$ cat src/rtl/fetch_decode_unit.sv
// ---------------------------------------------------------------------------
// fetch_decode_unit
//
// Front end of the 8-bit CSE141L core. This block owns the program counter,
// addresses a synchronous instruction ROM, and decodes the 9-bit word the ROM
// returns. Each instruction takes two cycles:
//   FETCH  : the address goes out on o_imemAddr and the ROM registers the word.
//   DECODE : the word is decoded combinationally. The write enables pulse
//            for this one cycle, and the pc is updated on the closing edge.
// A HALT instruction moves the block to HALTED. It stays there until reset.
//
// Optional feature (compile-time macro FETCH_STALL_EN):
//   This macro adds the i_stall input. While i_stall is high in FETCH or
//   DECODE, the state and pc hold and every write enable is forced low. In
//   DECODE the decode fields stay visible, but o_instrValid drops.
//   Reset overrides stall.
//
// Ports:
//   i_clock          core clock, all state changes on posedge
//   i_reset          synchronous active-high reset
//   i_stall          (FETCH_STALL_EN only) hold the pipeline in place
//   o_imemAddr       instruction ROM address (always equals pc)
//   i_imemData       ROM data, valid one cycle after the address
//   i_branchTaken    branch condition, used only in DECODE of a BR
//   i_branchTarget   branch destination, sampled with i_branchTaken
//   o_readRegister1  instr[5:3], destination / first source
//   o_readRegister2  instr[2:0], second source
//   o_ltIndex        instr[2:0], lookup-table index (MOVI, BR)
//   o_immediate      MOVI: second operand comes from the lookup table
//   o_regWrite       register file write enable
//   o_memWrite       data memory write enable
//   o_aluOp          instr[8:6], passed through to the ALU
//   o_instrValid     high while a decoded instruction is presented
//   o_pcOut          current pc, for trace
//   o_done           program finished (HALTED)
// ---------------------------------------------------------------------------
module fetch_decode_unit #(
  parameter int PC_W    = 8,
  parameter int INSTR_W = 9
) (
  input  logic               i_clock,
  input  logic               i_reset,
`ifdef FETCH_STALL_EN
  input  logic               i_stall,
`endif
  output logic [PC_W-1:0]    o_imemAddr,
  input  logic [INSTR_W-1:0] i_imemData,
  input  logic               i_branchTaken,
  input  logic [PC_W-1:0]    i_branchTarget,
  output logic [2:0]         o_readRegister1,
  output logic [2:0]         o_readRegister2,
  output logic [2:0]         o_ltIndex,
  output logic               o_immediate,
  output logic               o_regWrite,
  output logic               o_memWrite,
  output logic [2:0]         o_aluOp,
  output logic               o_instrValid,
  output logic [PC_W-1:0]    o_pcOut,
  output logic               o_done
);

  typedef enum logic [1:0] {
    ST_FETCH  = 2'd0,
    ST_DECODE = 2'd1,
    ST_HALTED = 2'd2
  } state_t;

  localparam logic [2:0] OP_ADD   = 3'd0;
  localparam logic [2:0] OP_SUB   = 3'd1;
  localparam logic [2:0] OP_AND   = 3'd2;
  localparam logic [2:0] OP_MOVI  = 3'd3;
  localparam logic [2:0] OP_LOAD  = 3'd4;
  localparam logic [2:0] OP_STORE = 3'd5;
  localparam logic [2:0] OP_BR    = 3'd6;
  localparam logic [2:0] OP_HALT  = 3'd7;

  localparam logic [PC_W-1:0] PC_ONE = {{(PC_W-1){1'b0}}, 1'b1};

  state_t          r_state;
  state_t          w_next_state;
  logic [PC_W-1:0] r_pc;
  logic [PC_W-1:0] w_next_pc;
  logic            w_stall;
  logic [2:0]      w_opcode;
  logic [2:0]      w_enables;

  // Per-opcode enables, packed as {regWrite, memWrite, immediate}.
  function automatic logic [2:0] f_decode_enables(input logic [2:0] opcode);
    logic [2:0] en;
    case (opcode)
      OP_ADD, OP_SUB, OP_AND, OP_LOAD: en = 3'b100;
      OP_MOVI:                         en = 3'b101;
      OP_STORE:                        en = 3'b010;
      OP_BR, OP_HALT:                  en = 3'b000;
      default:                         en = 3'b000;
    endcase
    return en;
  endfunction

`ifdef FETCH_STALL_EN
  assign w_stall = i_stall;
`else
  assign w_stall = 1'b0;
`endif

  assign w_opcode   = i_imemData[8:6];
  assign w_enables  = f_decode_enables(w_opcode);
  // The ROM is addressed straight from pc, so it re-delivers the same word
  // while the block holds in DECODE.
  assign o_imemAddr = r_pc;
  assign o_pcOut    = r_pc;

  // State and program counter registers with synchronous reset.
  always_ff @(posedge i_clock) begin
    if (i_reset) begin
      r_state <= ST_FETCH;
      r_pc    <= {PC_W{1'b0}};
    end else begin
      r_state <= w_next_state;
      r_pc    <= w_next_pc;
    end
  end

  // Next-state, next-pc and decode outputs for the fetch/decode loop.
  always_comb begin
    w_next_state    = r_state;
    w_next_pc       = r_pc;
    o_readRegister1 = 3'd0;
    o_readRegister2 = 3'd0;
    o_ltIndex       = 3'd0;
    o_immediate     = 1'b0;
    o_regWrite      = 1'b0;
    o_memWrite      = 1'b0;
    o_aluOp         = 3'd0;
    o_instrValid    = 1'b0;
    o_done          = 1'b0;

    // During reset all outputs stay low. This covers an edge that lands in
    // the middle of a DECODE, so no write commits on that edge.
    if (i_reset) begin
      w_next_state = ST_FETCH;
      w_next_pc    = {PC_W{1'b0}};
    end else begin
      case (r_state)
        ST_FETCH: begin
          if (w_stall) begin
            w_next_state = ST_FETCH;
          end else begin
            w_next_state = ST_DECODE;
          end
        end

        ST_DECODE: begin
          o_readRegister1 = i_imemData[5:3];
          o_readRegister2 = i_imemData[2:0];
          o_ltIndex       = i_imemData[2:0];
          o_aluOp         = w_opcode;
          if (w_stall) begin
            // The fields stay visible, but nothing commits and pc holds.
            w_next_state = ST_DECODE;
          end else begin
            o_instrValid = 1'b1;
            o_regWrite   = w_enables[2];
            o_memWrite   = w_enables[1];
            o_immediate  = w_enables[0];
            if (w_opcode == OP_HALT) begin
              w_next_state = ST_HALTED;
            end else if ((w_opcode == OP_BR) && i_branchTaken) begin
              w_next_state = ST_FETCH;
              w_next_pc    = i_branchTarget;
            end else begin
              w_next_state = ST_FETCH;
              w_next_pc    = r_pc + PC_ONE;
            end
          end
        end

        ST_HALTED: begin
          o_done       = 1'b1;
          w_next_state = ST_HALTED;
        end

        default: begin
          w_next_state = ST_FETCH;
          w_next_pc    = {PC_W{1'b0}};
        end
      endcase
    end
  end

endmodule
$ cat config.mk
export PLATFORM = asap7
export DESIGN_NAME = fetch_decode_unit
export DESIGN_NICKNAME = d
export VERILOG_FILES = /design/src/rtl/fetch_decode_unit.sv
export SDC_FILE = /design/constraint.sdc
export NUM_CORES = 1
export LEC_CHECK = 0
export ABC_AREA = 1
export ABC_CLOCK_PERIOD_IN_PS = 650
export BUFFER_PORTS_ARGS = -buffer_cell BUFx2_ASAP7_75t_R
export CORE_ASPECT_RATIO = 1.2
export CORE_MARGIN = 0.5
export CORE_UTILIZATION = 50
export CORNER = WC
export CTS_CLUSTER_SIZE = 16
export DETAILED_ROUTE_END_ITERATION = 7
export GPL_TIMING_DRIVEN = 0
export MAX_ROUTING_LAYER = M5
export PLACE_DENSITY = 0.85
export SETUP_SLACK_MARGIN = 30.0
export SLEW_MARGIN = 15
export SYNTH_ARGS = -nofsm -noshare
export SYNTH_HDL_FRONTEND = slang
export SYNTH_SLANG_ARGS = --single-unit
$ cat constraint.sdc
# times in ps, capacitances in fF
create_clock -name i_clock -period 650 [get_ports i_clock]
set_clock_uncertainty 15 [all_clocks]
set_input_delay 32.5 -clock i_clock [delete_from_list [all_inputs] [get_ports i_clock]]
set_output_delay 32.5 -clock i_clock [all_outputs]
set_load 10 [all_outputs]
$ cat asap7_excerpts/config.mk
# From asap7/config.mk (excerpt)
# A value set with ?= is a default, which the design's own settings replace.
export DONT_USE_CELLS          = *x1p*_ASAP7* *xp*_ASAP7*
export DONT_USE_CELLS          += SDF* ICG*
export MIN_ROUTING_LAYER       ?= M2
export MIN_CLK_ROUTING_LAYER   ?= M4
export MAX_ROUTING_LAYER       ?= M7
$ cat asap7_excerpts/tech.lef
# From asap7/lef/asap7_tech_1x_201209.lef (excerpt)
LAYER M1
  TYPE ROUTING ;
  DIRECTION VERTICAL ;
  PITCH 0.036 ;
  WIDTH 0.018 ;
END M1
LAYER M2
  TYPE ROUTING ;
  DIRECTION HORIZONTAL ;
  WIDTH 0.018 ;
  PITCH 0.045 0.036 ;
END M2
LAYER M3
  TYPE ROUTING ;
  DIRECTION VERTICAL ;
  PITCH 0.036 ;
  WIDTH 0.018 ;
END M3
LAYER M4
  TYPE ROUTING ;
  DIRECTION HORIZONTAL ;
  PITCH 0.048 ;
  WIDTH 0.024 ;
END M4
LAYER M5
  TYPE ROUTING ;
  DIRECTION VERTICAL ;
  PITCH 0.048 ;
  WIDTH 0.024 ;
END M5
LAYER M6
  TYPE ROUTING ;
  DIRECTION HORIZONTAL ;
  PITCH 0.064 ;
  WIDTH 0.032 ;
END M6
LAYER M7
  TYPE ROUTING ;
  DIRECTION VERTICAL ;
  PITCH 0.064 ;
  WIDTH 0.032 ;
  TYPE ROUTING ;
  DIRECTION VERTICAL ;
END M7
# From asap7/lef/asap7sc7p5t_28_R_1x_220121a.lef (excerpt)
SITE asap7sc7p5t
  CLASS CORE ;
  SIZE 0.054 BY 0.270 ;
END asap7sc7p5t
$ cat asap7_excerpts/setRC.tcl
# From asap7/setRC.tcl (excerpt)
# Resistance in kohm and capacitance in fF, per um of wire. Final timing uses extracted values instead.
set_layer_rc -layer M2 -resistance 4.62311E-02 -capacitance 1.84542E-01
set_layer_rc -layer M3 -resistance 3.63251E-02 -capacitance 1.53955E-01
set_layer_rc -layer M4 -resistance 2.03083E-02 -capacitance 1.89434E-01
set_layer_rc -layer M5 -resistance 1.93005E-02 -capacitance 1.71593E-01
set_layer_rc -layer M6 -resistance 1.18619E-02 -capacitance 1.76146E-01
set_layer_rc -layer M7 -resistance 1.25311E-02 -capacitance 1.47030E-01
set_wire_rc -signal -resistance 3.23151E-02 -capacitance 1.73323E-01
set_wire_rc -clock -resistance 5.13971E-02 -capacitance 1.44549E-01
$ cat asap7_excerpts/cells.lib
/* Excerpt of the cell library that the flow read, with its values unchanged. It holds, for a
   selection of cell families, the type with the most total area after synthesis of the first run.
   Some cells of the worst setup path after layout of the first run are included. Some of that
   path's arcs have their delay table, in full. Further tables are examples, with their first few
   index points only. All files have the units and conditions of the first. Everything else is left
   out. */
/* asap7/lib/NLDM/asap7sc7p5t_AO_RVT_SS_nldm_211120.lib.gz */
library (asap7sc7p5t_AO_RVT_SS_nldm_211120) {
  delay_model : table_lookup;
  capacitive_load_unit (1,ff);
  leakage_power_unit : "1pW";
  time_unit : "1ps";
  voltage_unit : "1V";
  nom_temperature : 100;
  nom_voltage : 0.63;
  operating_conditions (PVT_0P63V_100C) {
    process : 1;
    temperature : 100;
    voltage : 0.63;
  }
  power_lut_template (power_template_7x7_x1) {
    variable_1 : input_transition_time;
    variable_2 : total_output_net_capacitance;
  }
  cell (AOI21x1_ASAP7_75t_R) {
    area : 0.11664;
    leakage_power () {
      value : 1808.77;
    }
    pin (Y) {
      direction : output;
      function : "(!A1 * !B) + (!A2 * !B)";
      max_capacitance : 23.04;
      internal_power () {
        related_pin : "B";
        when : "(!A1 * !A2)";
        rise_power (power_template_7x7_x1) {
          index_1 ("5, 10, 20");
          index_2 ("0.36, 0.72");
          values ( \
            "0.200652, 0.203109", \
            "0.197194, 0.198497", \
            "0.193203, 0.194486" \
          );
        }
      }
    }
    pin (A1) {
      direction : input;
      capacitance : 1.02945;
    }
    pin (A2) {
      direction : input;
      capacitance : 0.885352;
    }
    pin (B) {
      direction : input;
      capacitance : 1.06635;
    }
  }
}
/* asap7/lib/NLDM/asap7sc7p5t_INVBUF_RVT_SS_nldm_220122.lib.gz */
library (asap7sc7p5t_INVBUF_RVT_SS_nldm_211120) {
  lu_table_template (delay_template_7x7_x1) {
    variable_1 : input_net_transition;
    variable_2 : total_output_net_capacitance;
  }
  cell (INVx2_ASAP7_75t_R) {
    area : 0.05832;
    pin (Y) {
      direction : output;
      function : "!A";
      max_capacitance : 92.16;
      timing () {
        related_pin : "A";
        timing_sense : negative_unate;
        timing_type : combinational;
        cell_fall (delay_template_7x7_x1) {
          index_1 ("5, 10, 20, 40, 80, 160, 320");
          index_2 ("1.44, 2.88, 5.76, 11.52, 23.04, 46.08, 92.16");
          values ( \
            "7.64839, 11.1772, 18.1694, 32.1173, 59.9632, 115.725, 227.122", \
            "9.46342, 13.0007, 20.0403, 33.9318, 61.8148, 117.44, 228.859", \
            "12.669, 16.7959, 23.8112, 37.7325, 65.6073, 121.241, 232.515", \
            "17.0873, 22.8326, 31.5101, 45.5291, 73.4547, 129.268, 240.304", \
            "23.0666, 31.2309, 43.3065, 60.842, 88.9141, 143.928, 254.577", \
            "31.041, 42.288, 59.2652, 84.1483, 119.386, 175.811, 286.956", \
            "41.5641, 57.5085, 81.2322, 115.708, 165.692, 236.708, 349.171" \
          );
        }
      }
    }
    pin (A) {
      direction : input;
      capacitance : 1.10936;
    }
  }
}
/* asap7/lib/NLDM/asap7sc7p5t_SEQ_RVT_SS_nldm_220123.lib */
library (asap7sc7p5t_SEQ_RVT_SS_nldm_220123) {
  power_lut_template (passive_power_template_7x1) {
    variable_1 : input_transition_time;
  }
  cell (DFFHQNx1_ASAP7_75t_R) {
    area : 0.2916;
    leakage_power () {
      value : 3148.24;
    }
    pin (QN) {
      direction : output;
      function : "IQN";
      max_capacitance : 46.08;
    }
    pin (CLK) {
      direction : input;
      capacitance : 0.446638;
      internal_power () {
        when : "(!D * !QN)";
        fall_power (passive_power_template_7x1) {
          index_1 ("5, 10, 20");
          values ( \
            "0.451302, 0.449199, 0.445102" \
          );
        }
      }
    }
    pin (D) {
      direction : input;
      capacitance : 0.524726;
    }
    ff (IQN,IQNN) {
      clocked_on : "CLK";
      next_state : "!D";
    }
  }
}
/* asap7/lib/NLDM/asap7sc7p5t_SIMPLE_RVT_SS_nldm_211120.lib.gz */
library (asap7sc7p5t_SIMPLE_RVT_SS_nldm_211120) {
  lu_table_template (delay_template_7x7_x1) {
    variable_1 : input_net_transition;
    variable_2 : total_output_net_capacitance;
  }
  cell (AND2x2_ASAP7_75t_R) {
    area : 0.08748;
    pin (Y) {
      direction : output;
      function : "(A * B)";
      max_capacitance : 92.16;
      timing () {
        related_pin : "B";
        timing_sense : positive_unate;
        timing_type : combinational;
        cell_fall (delay_template_7x7_x1) {
          index_1 ("5, 10, 20, 40, 80, 160, 320");
          index_2 ("1.44, 2.88, 5.76, 11.52, 23.04, 46.08, 92.16");
          values ( \
            "28.4799, 33.1928, 41.1152, 55.6228, 83.7529, 139.663, 251.243", \
            "30.1334, 34.8366, 42.7967, 57.3146, 85.4659, 141.352, 252.937", \
            "33.7086, 38.4094, 46.3877, 60.9097, 89.1309, 145.002, 256.54", \
            "40.9098, 45.5245, 53.4123, 67.8477, 96.0312, 151.862, 263.44", \
            "52.0512, 57.0897, 65.2995, 79.9126, 107.983, 163.351, 274.894", \
            "67.3305, 72.7524, 81.4372, 96.4364, 124.595, 180.207, 290.629", \
            "87.5312, 93.6967, 103.125, 118.586, 147.11, 203.057, 314.595" \
          );
        }
      }
    }
    pin (A) {
      direction : input;
      capacitance : 0.447496;
    }
    pin (B) {
      direction : input;
      capacitance : 0.490388;
    }
  }
  cell (NAND2x1_ASAP7_75t_R) {
    area : 0.08748;
    leakage_power () {
      value : 1019.9;
    }
    pin (Y) {
      direction : output;
      function : "(!A) + (!B)";
      max_capacitance : 46.08;
      timing () {
        related_pin : "B";
        timing_sense : negative_unate;
        timing_type : combinational;
        cell_rise (delay_template_7x7_x1) {
          index_1 ("5, 10, 20, 40, 80, 160, 320");
          index_2 ("0.72, 1.44, 2.88, 5.76, 11.52, 23.04, 46.08");
          values ( \
            "12.3744, 17.2705, 26.6898, 45.2205, 82.0822, 155.694, 302.851", \
            "13.9611, 18.9133, 28.3629, 46.9443, 83.8282, 157.491, 304.64", \
            "17.548, 22.3197, 31.8669, 50.5575, 87.4359, 161.049, 308.168", \
            "23.1055, 29.3877, 39.2225, 57.8283, 94.6082, 168.332, 315.63", \
            "30.7731, 39.3122, 52.6255, 72.7843, 109.539, 182.741, 330.503", \
            "41.2719, 53.0757, 71.5333, 99.1841, 140.36, 213.306, 360.3", \
            "56.4957, 71.9807, 96.7436, 134.789, 192.036, 275.345, 422.132" \
          );
        }
      }
    }
    pin (A) {
      direction : input;
      capacitance : 0.924899;
    }
    pin (B) {
      direction : input;
      capacitance : 0.924444;
    }
  }
}
# Word-level counts from Yosys, hierarchy flattened
# Memory sizes are Yosys's and may differ from the RTL's.
# Cells that the tools add are included.
[op_classes]
addsub = 1
eq_ne = 5
n_mux = 21
bitwise = 1
n_reduce_logical = 4
[ops]
columns = ["op", "count"]
rows = [
  ["$mux 3", 6],
  ["$mux 8", 2],
  ["$pmux 8 s2", 1],
  ["$mux 1", 10],
  ["$add 8x1->8 const B", 1],
  ["$eq 3x3->1 const B", 2],
  ["$pmux 2 s3", 1],
  ["$eq 2x1->1 const B", 1],
  ["$eq 2x2->1 const B", 1],
  ["$logic_not 2->1", 1],
  ["$mux 2", 1],
  ["$ne 2x2->1 const B", 1],
  ["$reduce_and 2->1", 1],
  ["$reduce_or 2->1", 1],
  ["$logic_and 1x1->1", 1],
  ["$not 1->1", 1],
]
[word_totals]
register_bits = 10
romBits = 24
out_inout_bits = 33
word_cells = 35
memories = 1
[memory_table]
columns = ["memory", "words", "word_bits", "read_ports", "rd_ports_with_merged_regs", "wr", "line_no", "text"]
rows = [
  ["(name not given)", 8, 3, 1, 0, 0, "90", "case (opcode)"],
]

# Longest topological paths before layout
# Gate-level depths: netlist of the first run.
[logic_depth]
ltp_word = 5
depth_mapped = 7
ltp_nobuf = 7

# Worst setup path after synthesis of the first run
# Ideal clock, no wire load.
[synth_path]
kind = "register -> output"
start = "register r_state[0]"
end = "output o_readRegister2[0]"
t_arrival_ps = 398.6
slack_ps = 203.9
path_stages_with_launch = 7
n_path_buf = 2
path_cell_list = "DFFHQNx1 INVx2 NAND2x1 NOR2x1 BUFx2 AND2x2 BUFx2"
[synth_between]
elab_chain_len = 3
[synth_lines]
columns = ["item", "line_no", "text"]
rows = [
  ["start, declared", "79", "state_t r_state;"],
  ["start signal, assigned", "119", "r_state <= w_next_state;"],
  ["$eq 2x1->1", "n/a", ""],
  ["$mux 3 (2 in a row)", "n/a", ""],
  ["end, declared", "51", "output logic [2:0] o_readRegister2,"],
]
# Every way passes these cells.

# Worst setup path in the final report of the first run
[layout_path]
start = "register r_state[0]"
end = "output o_readRegister2[1]"
[layout_between]
elab_chain_len = 3
[layout_lines]
columns = ["item", "line_no", "text"]
rows = [
  ["$eq 2x1->1", "144", "case (r_state)"],
  ["$mux 3", "144", ""],
  ["$mux 3", "140", "if (i_reset) begin"],
]
# Every way passes these cells.

# Cells and area after synthesis of the first run, for the excerpt's cell types
[synth_cell_usage]
columns = ["lib_cell", "count", "total_area_um2"]
rows = [
  ["DFFHQNx1", 10, 2.916],
  ["AOI21x1", 17, 1.983],
  ["NAND2x1", 17, 1.487],
  ["AND2x2", 12, 1.050],
  ["INVx2", 3, 0.175],
  ["other types (13)", 69, 5.949],
  ["total", 128, 13.559],
]

# Worst setup path after layout of the first run, arc by arc
# Extracted parasitics: loads include the wires, and delays are computed at the effective capacitance, not at the whole load.
[layout_path_start]
kind = "register -> output"
launch_clock_arrival_ps = 57.6
[layout_arcs]
columns = ["lib_cell", "pins", "edges", "input_wire_delay_ps", "input_transition_ps", "fanout", "load_fF", "cell_delay_ps", "t_out_ps"]
rows = [
  ["DFFHQNx1", "CLK -> QN", "rise -> rise", 0.0, 30.1, 3, 2.55, 94.9, 152.6],
  ["INVx2", "A -> Y", "rise -> fall", 0.3, 54.9, 2, 2.26, 23.0, 175.9],
  ["NAND2x1", "B -> Y", "fall -> rise", 0.2, 24.7, 3, 2.89, 33.5, 209.5],
  ["NOR2x1", "B -> Y", "rise -> fall", 0.4, 56.9, 4, 2.43, 36.2, 246.0],
  ["BUFx2", "A -> Y", "fall -> fall", 0.2, 45.1, 10, 5.67, 53.5, 299.8],
  ["AND2x2", "B -> Y", "fall -> fall", 0.5, 36.8, 2, 1.33, 39.4, 339.7],
  ["BUFx2", "A -> Y", "fall -> fall", 0.2, 14.8, 1, 0.55, 28.2, 368.0],
  ["BUFx2", "A -> Y", "fall -> fall", 0.0, 10.5, 1, 10.08, 52.5, 420.6],
]
[layout_path_end]
t_arrival_ps = 421.2
t_required_ps = 602.5
slack_ps = 181.3

==> impl_metrics.json, run 1 <==
{
  "status": "finished clean",
  "cts_resized": 0,
  "rsz0062_at_grt": "false",
  "worst-setup-path-type": "flip-flop to output pin",
  "drt_iter0_markers": 24,
  "hold_slack_ps": 13.3,
  "peakVddDrop_uv": 1360,
  "io_buffers": 51,
  "antenna_left": 0,
  "seq_area_frac_synth_pct": 21.5,
  "grt_max_degree": 11,
  "grt_overflow": 0,
  "cts.sinks": 10,
  "fin_crit_ps": 469,
  "hold_violations": 0,
  "num_rows": 20,
  "yosysTopAreaCell": "DFFHQNx1",
  "cts_tree": "built",
  "drive_gt1_share_pct": 49.7,
  "drc_errors": 0,
  "seqCellArea_um2": 2.92,
  "grt_pass1_wl_um": 466,
  "synth.ff_latch_count": 10,
  "syn_to_final_growth_pct": 38.2,
  "antennaDiodeCount": 0,
  "clockBufferDepth": 2,
  "grt_usage_pct": 12.1,
  "yosys_warnings": 1,
  "critical_path.startpoint_type": "flip-flop",
  "syn_inst": 128,
  "cts_made_buffers": 3,
  "crit_chain": "INVx2, NAND2x1, NOR2x1, BUFx2, AND2x2, BUFx2, BUFx2",
  "synth.area.top_cells": "DFFHQNx1, AOI21x1, NAND2x1",
  "vias_per_cell": 5.41,
  "dpl_cell_area_um2": 18.4,
  "cap_violations": 0,
  "cp_max_fo": 10,
  "grt_pass1_vias": 1181,
  "cts-root-buf": "BUFx2",
  "num_vias": 1206,
  "synth_common_cells": "INVx1, AOI21x1, NAND2x1",
  "io_pins": 53,
  "synth_area_per_cell_um2": 0.106,
  "core-area_um2": 25.4,
  "syn_area_um2": 13.6,
  "powerDensity_nw_per_um2": 2260,
  "cp.arrival_ps": 421,
  "syn_nets": 148,
  "multi_input_area_um2": 8.40,
  "nFillCells": 134,
  "slew_headroom_pct": 51.9,
  "crit_path_top_delay_cell": "DFFHQNx1",
  "post_drt_wl_per_cell_um": 1.26,
  "die_h_um": 6.70,
  "final_area_um2": 18.7,
  "cpMostUsedCell": "BUFx2",
  "fmax_ghz": 2.13,
  "synth_ff_type": "DFFHQNx1",
  "critPathCaptureType": "output pin",
  "r2r_slack_ps": 312,
  "synth_cell_type_count": 18,
  "synth.most_common_cell": "INVx1",
  "die_x_um": 5.75,
  "slew_viol_final": 0,
  "required_ps": 603,
  "tns_ps": 0,
  "ctsHtreeMaxLevel": 1,
  "dr.pass1.iters": 2,
  "power.total_w": 0.0000424,
  "finalSetupViolations": 0,
  "drt_wl_total_um": 282,
  "place_congestion": 0.510,
  "worstMarginPinSlew_ps": 154,
  "critical-path-max-stage-delay_ps": 95,
  "fin_crit_sh_pct": 72.1,
  "initial_utilization_pct": 53.4,
  "fp.dieArea_um2": 38.6,
  "synth_top_area_share_pct": 21.5,
  "nNetsFinal": 205,
  "ys_async_sr_fraction_pct": 0,
  "insertion_delay_ps": 58,
  "min-delay-path-class": "primary input to flip-flop",
  "leakagePower_nw": 271,
  "path_clk_slew_ps": 30,
  "hpwl_um": 238
}
==> critical path: cells and delay by family (launching register included) <==
| family | cells | cell delay (ps) |
|---|---|---|
| buffers and inverters | 4 | 157 |
| AND/OR/NAND/NOR | 3 | 109 |
| flip-flops | 1 | 95 |
==> metrics by stage <==
stage          worst slack, ps  std cells  util, %
5_1_grt                    166        223     73.9
3_5_place_dp               252        219     72.7
3_3_place_gp               258        219     72.7
4_1_cts                    182        223     73.9
2_1_floorplan              204        128        -
6_report                   181        223     73.9
==> sequential cells by signal, summed over array words and instances (netlist names) <==
signal and cells:
o_imemAddr 8, r_state 2
==> final timing paths <==
| check | end | start | cells after the start |
|---|---|---|---|
| setup / recovery | o_readRegister2[1] | r_state[0] | 7 |
| hold / removal | o_imemAddr[4] | i_branchTarget[4] | 5 |
| setup reg to reg | o_imemAddr[4] | o_imemAddr[0] | 5 |
| hold reg to reg | r_state[0] | r_state[1] | 1 |
==> logic make-up after synthesis <==
| logic type | count (synthesis) | share of synthesized area (%) |
|---|---|---|
| AOI/OAI and AO/OA | 31 | 25.7 |
| xor gates and xnor gates | 3 | 3.55 |
| buffers and inverters | 38 | 16.6 |
| DFF | 10 | 21.5 |
| and+or+nand+nor | 46 | 32.7 |
==> area by class of cell <==
cell class                      count  area share, %
Clock buffer                        3           1.17
Sequential cell                    10           15.6
Buffer                             15           6.38
Timing Repair Buffer               52           20.2
Multi-Input combinational cell     80           44.8
Inverter                           23           5.60
Tap cell                           40           6.23
==> what timing repair did <==
action,4_1_cts,5_1_grt
setup buffers,0,0
endpoints found under the hold margin,7,0
hold buffers,1,0
==> placed cells by master (no fill, tap or decap) <==
cell type   n
BUFx2      67
INVx1      20
NAND2x1    17
AOI21x1    17
AND2x2     12
DFFHQNx1   10
OAI21x1     9
AND3x1      7
NOR2x1      6
AO21x1      4
INVx2       3
XOR2x2      3
BUFx3       2
NOR3x1      2
AND2x4      1
BUFx6f      1
OA21x2      1
NOR3x2      1
==> report_power, final <==
part	internal, W	switching [W]	total, W
Combinational	0.00000582	0.0000121	0.0000182
Sequential	0.0000151	0.000000630	0.0000157
Clock	0.00000370	0.00000480	0.00000850
Total	0.0000246	0.0000175	0.0000424
==> metal layers <==
metal	GRT usage, %	vias to the layer above	wire length [um]
M1	-	496	-
M2	18.4	589	91
M3	18.9	83	143
M4	2.60	38	19
M5	5.64	0	27
M6	-	0	0
M7	-	-	0
No activity file was read; power rests on OpenSTA's default activity.
==> run 2: changes to the inputs <==
--- a/config.mk
+++ b/config.mk
@@ -6,17 +6,17 @@
 export NUM_CORES = 1
 export LEC_CHECK = 0
 export ABC_AREA = 1
-export ABC_CLOCK_PERIOD_IN_PS = 650
+export ABC_CLOCK_PERIOD_IN_PS = 399
 export BUFFER_PORTS_ARGS = -buffer_cell BUFx2_ASAP7_75t_R
 export CORE_ASPECT_RATIO = 1.2
 export CORE_MARGIN = 0.5
-export CORE_UTILIZATION = 50
+export CORE_UTILIZATION = 42
 export CORNER = WC
 export CTS_CLUSTER_SIZE = 16
 export DETAILED_ROUTE_END_ITERATION = 7
 export GPL_TIMING_DRIVEN = 0
 export MAX_ROUTING_LAYER = M5
-export PLACE_DENSITY = 0.85
+export PLACE_DENSITY = 0.77
 export SETUP_SLACK_MARGIN = 30.0
 export SLEW_MARGIN = 15
 export SYNTH_ARGS = -nofsm -noshare
==> constraint.sdc (replaced) <==
# times in ps, capacitances in fF
create_clock -name i_clock -period 399 [get_ports i_clock]
set_clock_uncertainty 15 [all_clocks]
set_input_delay 19.95 -clock i_clock [delete_from_list [all_inputs] [get_ports i_clock]]
set_output_delay 19.95 -clock i_clock [all_outputs]
set_load 10 [all_outputs]
==> impl_metrics.json, run 2 (synthesis gave the netlist of run 1 again) <==
{
  "syn_to_final_growth_pct": 58.0,
  "r2r_slack_ps": 47,
  "slew_viol_final": 0,
  "grt_usage_pct": 12.0,
  "cts_tree": "built",
  "sequentialPowerShare_pct": 34.6,
  "crit_chain": "INVx2, NAND2x2, NOR2x2, BUFx6f, AND2x4, AND3x2, BUFx6f",
  "drt_iter0_markers": 4,
  "worstMarginPinSlew_ps": 158,
  "required_ps": 364,
  "wl_m4_um": 35,
  "grt_pass1_wl_um": 503,
  "leakagePower_nw": 367,
  "critPathCaptureType": "output pin",
  "grt_max_degree": 11,
  "p_int_w": 0.0000441,
  "rsz0062_at_grt": "true",
  "die_x_um": 6.19,
  "drc_errors": 0,
  "powerDensity_nw_per_um2": 3450,
  "largest_reg_flops": 8,
  "drt_wl_total_um": 304,
  "cts_made_buffers": 3,
  "cts-root-buf": "BUFx2",
  "num_rows": 22,
  "wl_m3_um": 160,
  "grt_pass1_vias": 1225,
  "post_drt_wl_per_cell_um": 1.28,
  "fp.dieArea_um2": 44.7,
  "num_vias": 1198,
  "cts.sinks": 10,
  "fmax_ghz": 2.61,
  "antennaDiodeCount": 0,
  "critical_path.top_delay_family": "simple AND/OR/NAND/NOR gates",
  "final_common_cell": "BUFx2",
  "status": "finished clean",
  "cpMostUsedCell": "BUFx6f",
  "place_congestion": 0.527,
  "path_buf_inv": 3,
  "finalSetupViolations": 0,
  "crit_path_top_delay_cell": "DFFHQNx1",
  "clockBufferDepth": 2,
  "tns_ps": 0,
  "hold_violations": 0,
  "wl_m2_um": 95,
  "io_buffers": 51,
  "seqCellArea_um2": 2.92,
  "core-area_um2": 30.5,
  "dr.pass1.iters": 2,
  "critical_path.startpoint_type": "flip-flop",
  "grt_overflow": 0,
  "final_util_pct": 70.3,
  "multi_input_area_um2": 8.76,
  "path_clk_slew_ps": 27,
  "fin_crit_sh_pct": 96.1,
  "power.share.clock_pct": 18.3,
  "initial_utilization_pct": 44.5,
  "switching_share_pct": 39.9,
  "cp_max_fo": 3,
  "cp.arrival_ps": 349,
  "ctsHtreeMaxLevel": 1,
  "io_pins": 53,
  "layout_common_cells": "BUFx2, INVx1, AOI21x1",
  "antenna_left": 0,
  "insertion_delay_ps": 58,
  "nFillCells": 170,
  "slew_headroom_pct": 50.6,
  "min-delay-path-class": "primary input to flip-flop",
  "peakVddDrop_uv": 2150,
  "cap_violations": 0,
  "vias_per_cell": 5.05,
  "fin_crit_ps": 383,
  "critical-path-max-stage-delay_ps": 90,
  "power_frac_comb_pct": 47.1,
  "hpwl_um": 236,
  "p_switching_w": 0.0000295,
  "worst-setup-path-type": "flip-flop to output pin",
  "drive_gt1_share_pct": 53.9,
  "die_h_um": 7.22,
  "nNetsFinal": 215
}
[run 2: cell types whose count changed in the layout (fill, tap and decap cells not counted), moves of 2 or more]
cell | previous run | this run
AND2x2 | 12 | 8
AND2x4 | 1 | 5
BUFx12f | 0 | 2
BUFx2 | 67 | 56
BUFx3 | 2 | 5
BUFx4f | 0 | 4
BUFx6f | 1 | 13
[run 2: repair_timing]
| item | in CTS | in global routing |
|---|---|---|
| pin swaps | 3 | 2 |
| setup buffers | 6 | 0 |
| resized for setup | 39 | 10 |
| endpoints found under the hold margin | 8 | 0 |
| setup endpoints to repair | 16 | 17 |
| cloned | 1 | 0 |
| hold buffers | 4 | 0 |
[run 2: worst paths after layout]
| kind | start | endpoint | depth (start not counted) |
|---|---|---|---|
| min reg2reg | o_imemAddr[6] | o_imemAddr[6] | 3 |
| max reg2reg | r_state[0] | o_imemAddr[4] | 8 |
| max | r_state[0] | o_memWrite | 7 |
| min | i_branchTarget[3] | o_imemAddr[3] | 5 |
[run 2: worst min-delay path, stage by stage]
cell	delay, ps
BUFx2	23
INVx1	13
AOI21x1	15
OAI21x1	12
AOI21x1	12
[run 2: through the flow]
step                      cell area, um^2  instances  total power (W)  setup WS [ps]  hold slack [ps]
after floorplan                      13.8        128        0.0000493           20.9             35.3
after global placement               18.8        223        0.0000559           31.3             48.8
after detailed placement             18.8        223        0.0000563           26.7             49.4
after CTS                            21.2        237        0.0000738           16.7            0.647
after global routing                 21.4        237        0.0000761           3.36             2.21
final                                21.4        237        0.0000740           15.5             1.47
[run 2: power groups by stage]
stage / combinational (W) / sequential (W) / clock, W
6_report: 0.0000348 / 0.0000256 / 0.0000136
5_1_grt: 0.0000360 / 0.0000256 / 0.0000145
4_1_cts: 0.0000344 / 0.0000256 / 0.0000139
3_5_place_dp: 0.0000299 / 0.0000264 / 0
3_3_place_gp: 0.0000295 / 0.0000264 / 0
2_1_floorplan: 0.0000230 / 0.0000263 / 0
[run 2: per-layer routing]
metal	track usage (%)	up-vias	share of wire [%]
M4	3.12	16	12
M7	-	-	0
M6	-	0	0
M1	-	516	-
M5	4.15	0	4.3
M2	16.9	601	31
M3	20.3	65	53
[run 2: final cells by class]
| type | instances | area share (%) |
|---|---|---|
| repair buffers | 62 | 27.0 |
| clock buffers | 3 | 1.02 |
| flip-flops and latches | 10 | 13.6 |
| multi-input cells | 80 | 40.9 |
| well taps | 44 | 5.99 |
| plain buffers | 15 | 6.60 |
| inverters | 23 | 4.90 |
==> run 3: changes to the inputs <==
--- a/config.mk
+++ b/config.mk
@@ -5,18 +5,17 @@
 export SDC_FILE = /design/constraint.sdc
 export NUM_CORES = 1
 export LEC_CHECK = 0
-export ABC_AREA = 1
-export ABC_CLOCK_PERIOD_IN_PS = 399
+export ABC_CLOCK_PERIOD_IN_PS = 368
 export BUFFER_PORTS_ARGS = -buffer_cell BUFx2_ASAP7_75t_R
 export CORE_ASPECT_RATIO = 1.2
 export CORE_MARGIN = 0.5
-export CORE_UTILIZATION = 42
+export CORE_UTILIZATION = 45
 export CORNER = WC
 export CTS_CLUSTER_SIZE = 16
 export DETAILED_ROUTE_END_ITERATION = 7
 export GPL_TIMING_DRIVEN = 0
 export MAX_ROUTING_LAYER = M5
-export PLACE_DENSITY = 0.77
+export PLACE_DENSITY = 0.8
 export SETUP_SLACK_MARGIN = 30.0
 export SLEW_MARGIN = 15
 export SYNTH_ARGS = -nofsm -noshare
==> constraint.sdc (replaced) <==
# times in ps, capacitances in fF
create_clock -name i_clock -period 368 [get_ports i_clock]
set_clock_uncertainty 15 [all_clocks]
set_input_delay 18.4 -clock i_clock [delete_from_list [all_inputs] [get_ports i_clock]]
set_output_delay 18.4 -clock i_clock [all_outputs]
set_load 10 [all_outputs]
==> impl_metrics.json, run 3 <==
{
  "antennaDiodeCount": 0,
  "synth_ff_type": "DFFHQNx1",
  "critical-path-max-stage-delay_ps": 88,
  "cp-startpoint": "o_imemAddr[1]",
  "fmax_ghz": 2.61,
  "insertion_delay_ps": 59,
  "cp.arrival_ps": 425,
  "grt_pass1_wl_um": 567,
  "yosysTopAreaCell": "DFFHQNx1",
  "vias_per_cell": 5.75,
  "critPathCaptureType": "flip-flop",
  "ctsHtreeMaxLevel": 1,
  "peakVddDrop_uv": 1980,
  "drt_wl_total_um": 357,
  "yosys_warnings": 1,
  "synth.area.top_cells": "DFFHQNx1, BUFx2, AND2x2",
  "synth_cell_type_count": 22,
  "hold_violations": 0,
  "fin_crit_sh_pct": 104,
  "synth_common_cells": "BUFx2, INVx1, AND2x2",
  "crit_path_top_delay_cell": "DFFHQNx1",
  "leakagePower_nw": 449,
  "io_buffers": 51,
  "grt_pass1_vias": 1336,
  "layout_common_cells": "BUFx2, INVx1, BUFx6f",
  "synth_area_per_cell_um2": 0.103,
  "cts-root-buf": "BUFx2",
  "syn_nets": 138,
  "seq_area_frac_synth_pct": 24.1,
  "cap_violations": 0,
  "seqCellArea_um2": 2.92,
  "crit_chain": "OR3x1, OR5x1, XNOR2x1, AO21x1, AO32x1, BUFx3",
  "finalSetupViolations": 7,
  "fin_crit_ps": 384,
  "final_common_cell": "BUFx2",
  "min-delay-path-class": "primary input to flip-flop",
  "power.total_w": 0.0000787,
  "nNetsFinal": 209,
  "fp.dieArea_um2": 38.3,
  "cts_made_buffers": 3,
  "num_rows": 20,
  "largest_reg_flops": 8,
  "initial_utilization_pct": 48.3,
  "die_h_um": 6.68,
  "synth.ff_latch_count": 10,
  "antenna_left": 0,
  "place_congestion": 0.548,
  "cts.sinks": 10,
  "synth_top_area_share_pct": 24.1,
  "clockBufferDepth": 2,
  "drc_errors": 0,
  "path_clk_slew_ps": 30,
  "fin_ws_ps": -15.7,
  "violations": "setup timing",
  "critical_path.startpoint_type": "flip-flop",
  "post_drt_wl_per_cell_um": 1.57,
  "multi_input_area_um2": 7.64,
  "core-area_um2": 25.1,
  "num_vias": 1306,
  "powerDensity_nw_per_um2": 3620,
  "dr.pass1.iters": 3,
  "syn_area_um2": 12.1,
  "cts_tree": "built",
  "grt_overflow": 0,
  "grt_max_degree": 11,
  "nFillCells": 101,
  "cp_max_fo": 3,
  "syn_to_final_growth_pct": 79.4,
  "worstMarginPinSlew_ps": 87.8,
  "hold_slack_ps": 3.62,
  "drt_iter0_markers": 17,
  "rr_startpoint": "o_imemAddr[1]",
  "status": "complete, but fails checks",
  "slew_viol_final": 0,
  "slew_headroom_pct": 72.6,
  "drive_gt1_share_pct": 61.5,
  "io_pins": 53,
  "worst-setup-path-type": "flip-flop to flip-flop",
  "hold_start": "i_branchTarget[3]",
  "die_x_um": 5.73,
  "hpwl_um": 242,
  "grt_usage_pct": 15.4,
  "rsz0062_at_grt": "true",
  "syn_inst": 118,
  "required_ps": 409,
  "ys_async_sr_fraction_pct": 0
}
run 3: cell count changes after synthesis, moves of 3 or more:
cell and delta:
NAND2x1 -10, OR4x1 +3, OA21x2 +5, AO21x1 +5
OR3x1 +6, XOR2x2 -3, AO32x1 +3, OAI21x1 -7
AOI21x1 -14, OA211x2 +3, INVx1 -4, BUFx2 +4
run 3: worst paths after layout:
kind | endpoint | slack (ps) | cells after the start
max | o_imemAddr[7] | -16 | 6
min | o_imemAddr[3] | 4 | 4
min reg2reg | r_state[0] | 104 | 2
max reg2reg | o_imemAddr[7] | -16 | 6
run 3: per-layer routing:
| layer | track usage (%) | wire [um] | up-vias |
|---|---|---|---|
| M1 | - | - | 518 |
| M2 | 21.6 | 116 | 672 |
| M3 | 26.7 | 191 | 91 |
| M4 | 4.01 | 31 | 25 |
| M5 | 5.29 | 18 | 0 |
| M6 | - | 0 | 0 |
| M7 | - | 0 | - |
run 3: area by class of cell:
class / instances / share of cell area, %
repair buffers: 66 / 32.7
inverters: 17 / 3.49
well taps: 40 / 5.37
plain buffers: 18 / 8.80
flip-flops and latches: 10 / 13.4
clock buffers: 3 / 1.01
multi-input cells: 73 / 35.2
run 3: metrics by stage:
step	instance area, um^2	TNS [ps]	setup slack [ps]	utilization (%)	cells
2_1_floorplan	13.1	-56.4	-30.0	-	118
3_3_place_gp	18.0	-93.8	-43.3	71.7	209
3_5_place_dp	18.0	-112	-45.2	71.7	209
4_1_cts	21.2	-24.3	-12.5	84.5	224
5_1_grt	21.7	-151	-19.1	86.6	227
6_report	21.7	-51.2	-15.7	86.6	227
run 3: power breakdown:
group | switching (W) | total (W) | internal [W]
combinational | 0.0000199 | 0.0000368 | 0.0000164
sequential | 0.000000444 | 0.0000268 | 0.0000263
clock | 0.00000857 | 0.0000151 | 0.00000652
total | 0.0000290 | 0.0000787 | 0.0000493
run 3: kinds of logic (layout without fill, tap and decap cells):
logic type / after synthesis / count (layout) / synth area share, %
compound gates: 28 / 28 / 24.7
flops: 10 / 10 / 24.1
simple gates: 44 / 44 / 32.4
buf+inv: 35 / 104 / 17.3
xor+xnor: 1 / 1 / 1.45
run 3: repair_timing:
action,4_1_cts,5_1_grt
cloned,1,0
setup endpoints to repair,20,26
pin swaps,13,6
hold buffers,3,0
endpoints found under the hold margin,3,0
gates resized for setup,59,12
setup buffers,8,4
run 3: critical path, delay by kind of cell (launching register included):
| kind | cells | cell delay, ps |
|---|---|---|
| buffers and inverters | 1 | 27 |
| AOI/OAI and AO/OA | 2 | 76 |
| DFF | 1 | 88 |
| xor gates and xnor gates | 1 | 35 |
| and+or+nand+nor | 2 | 139 |
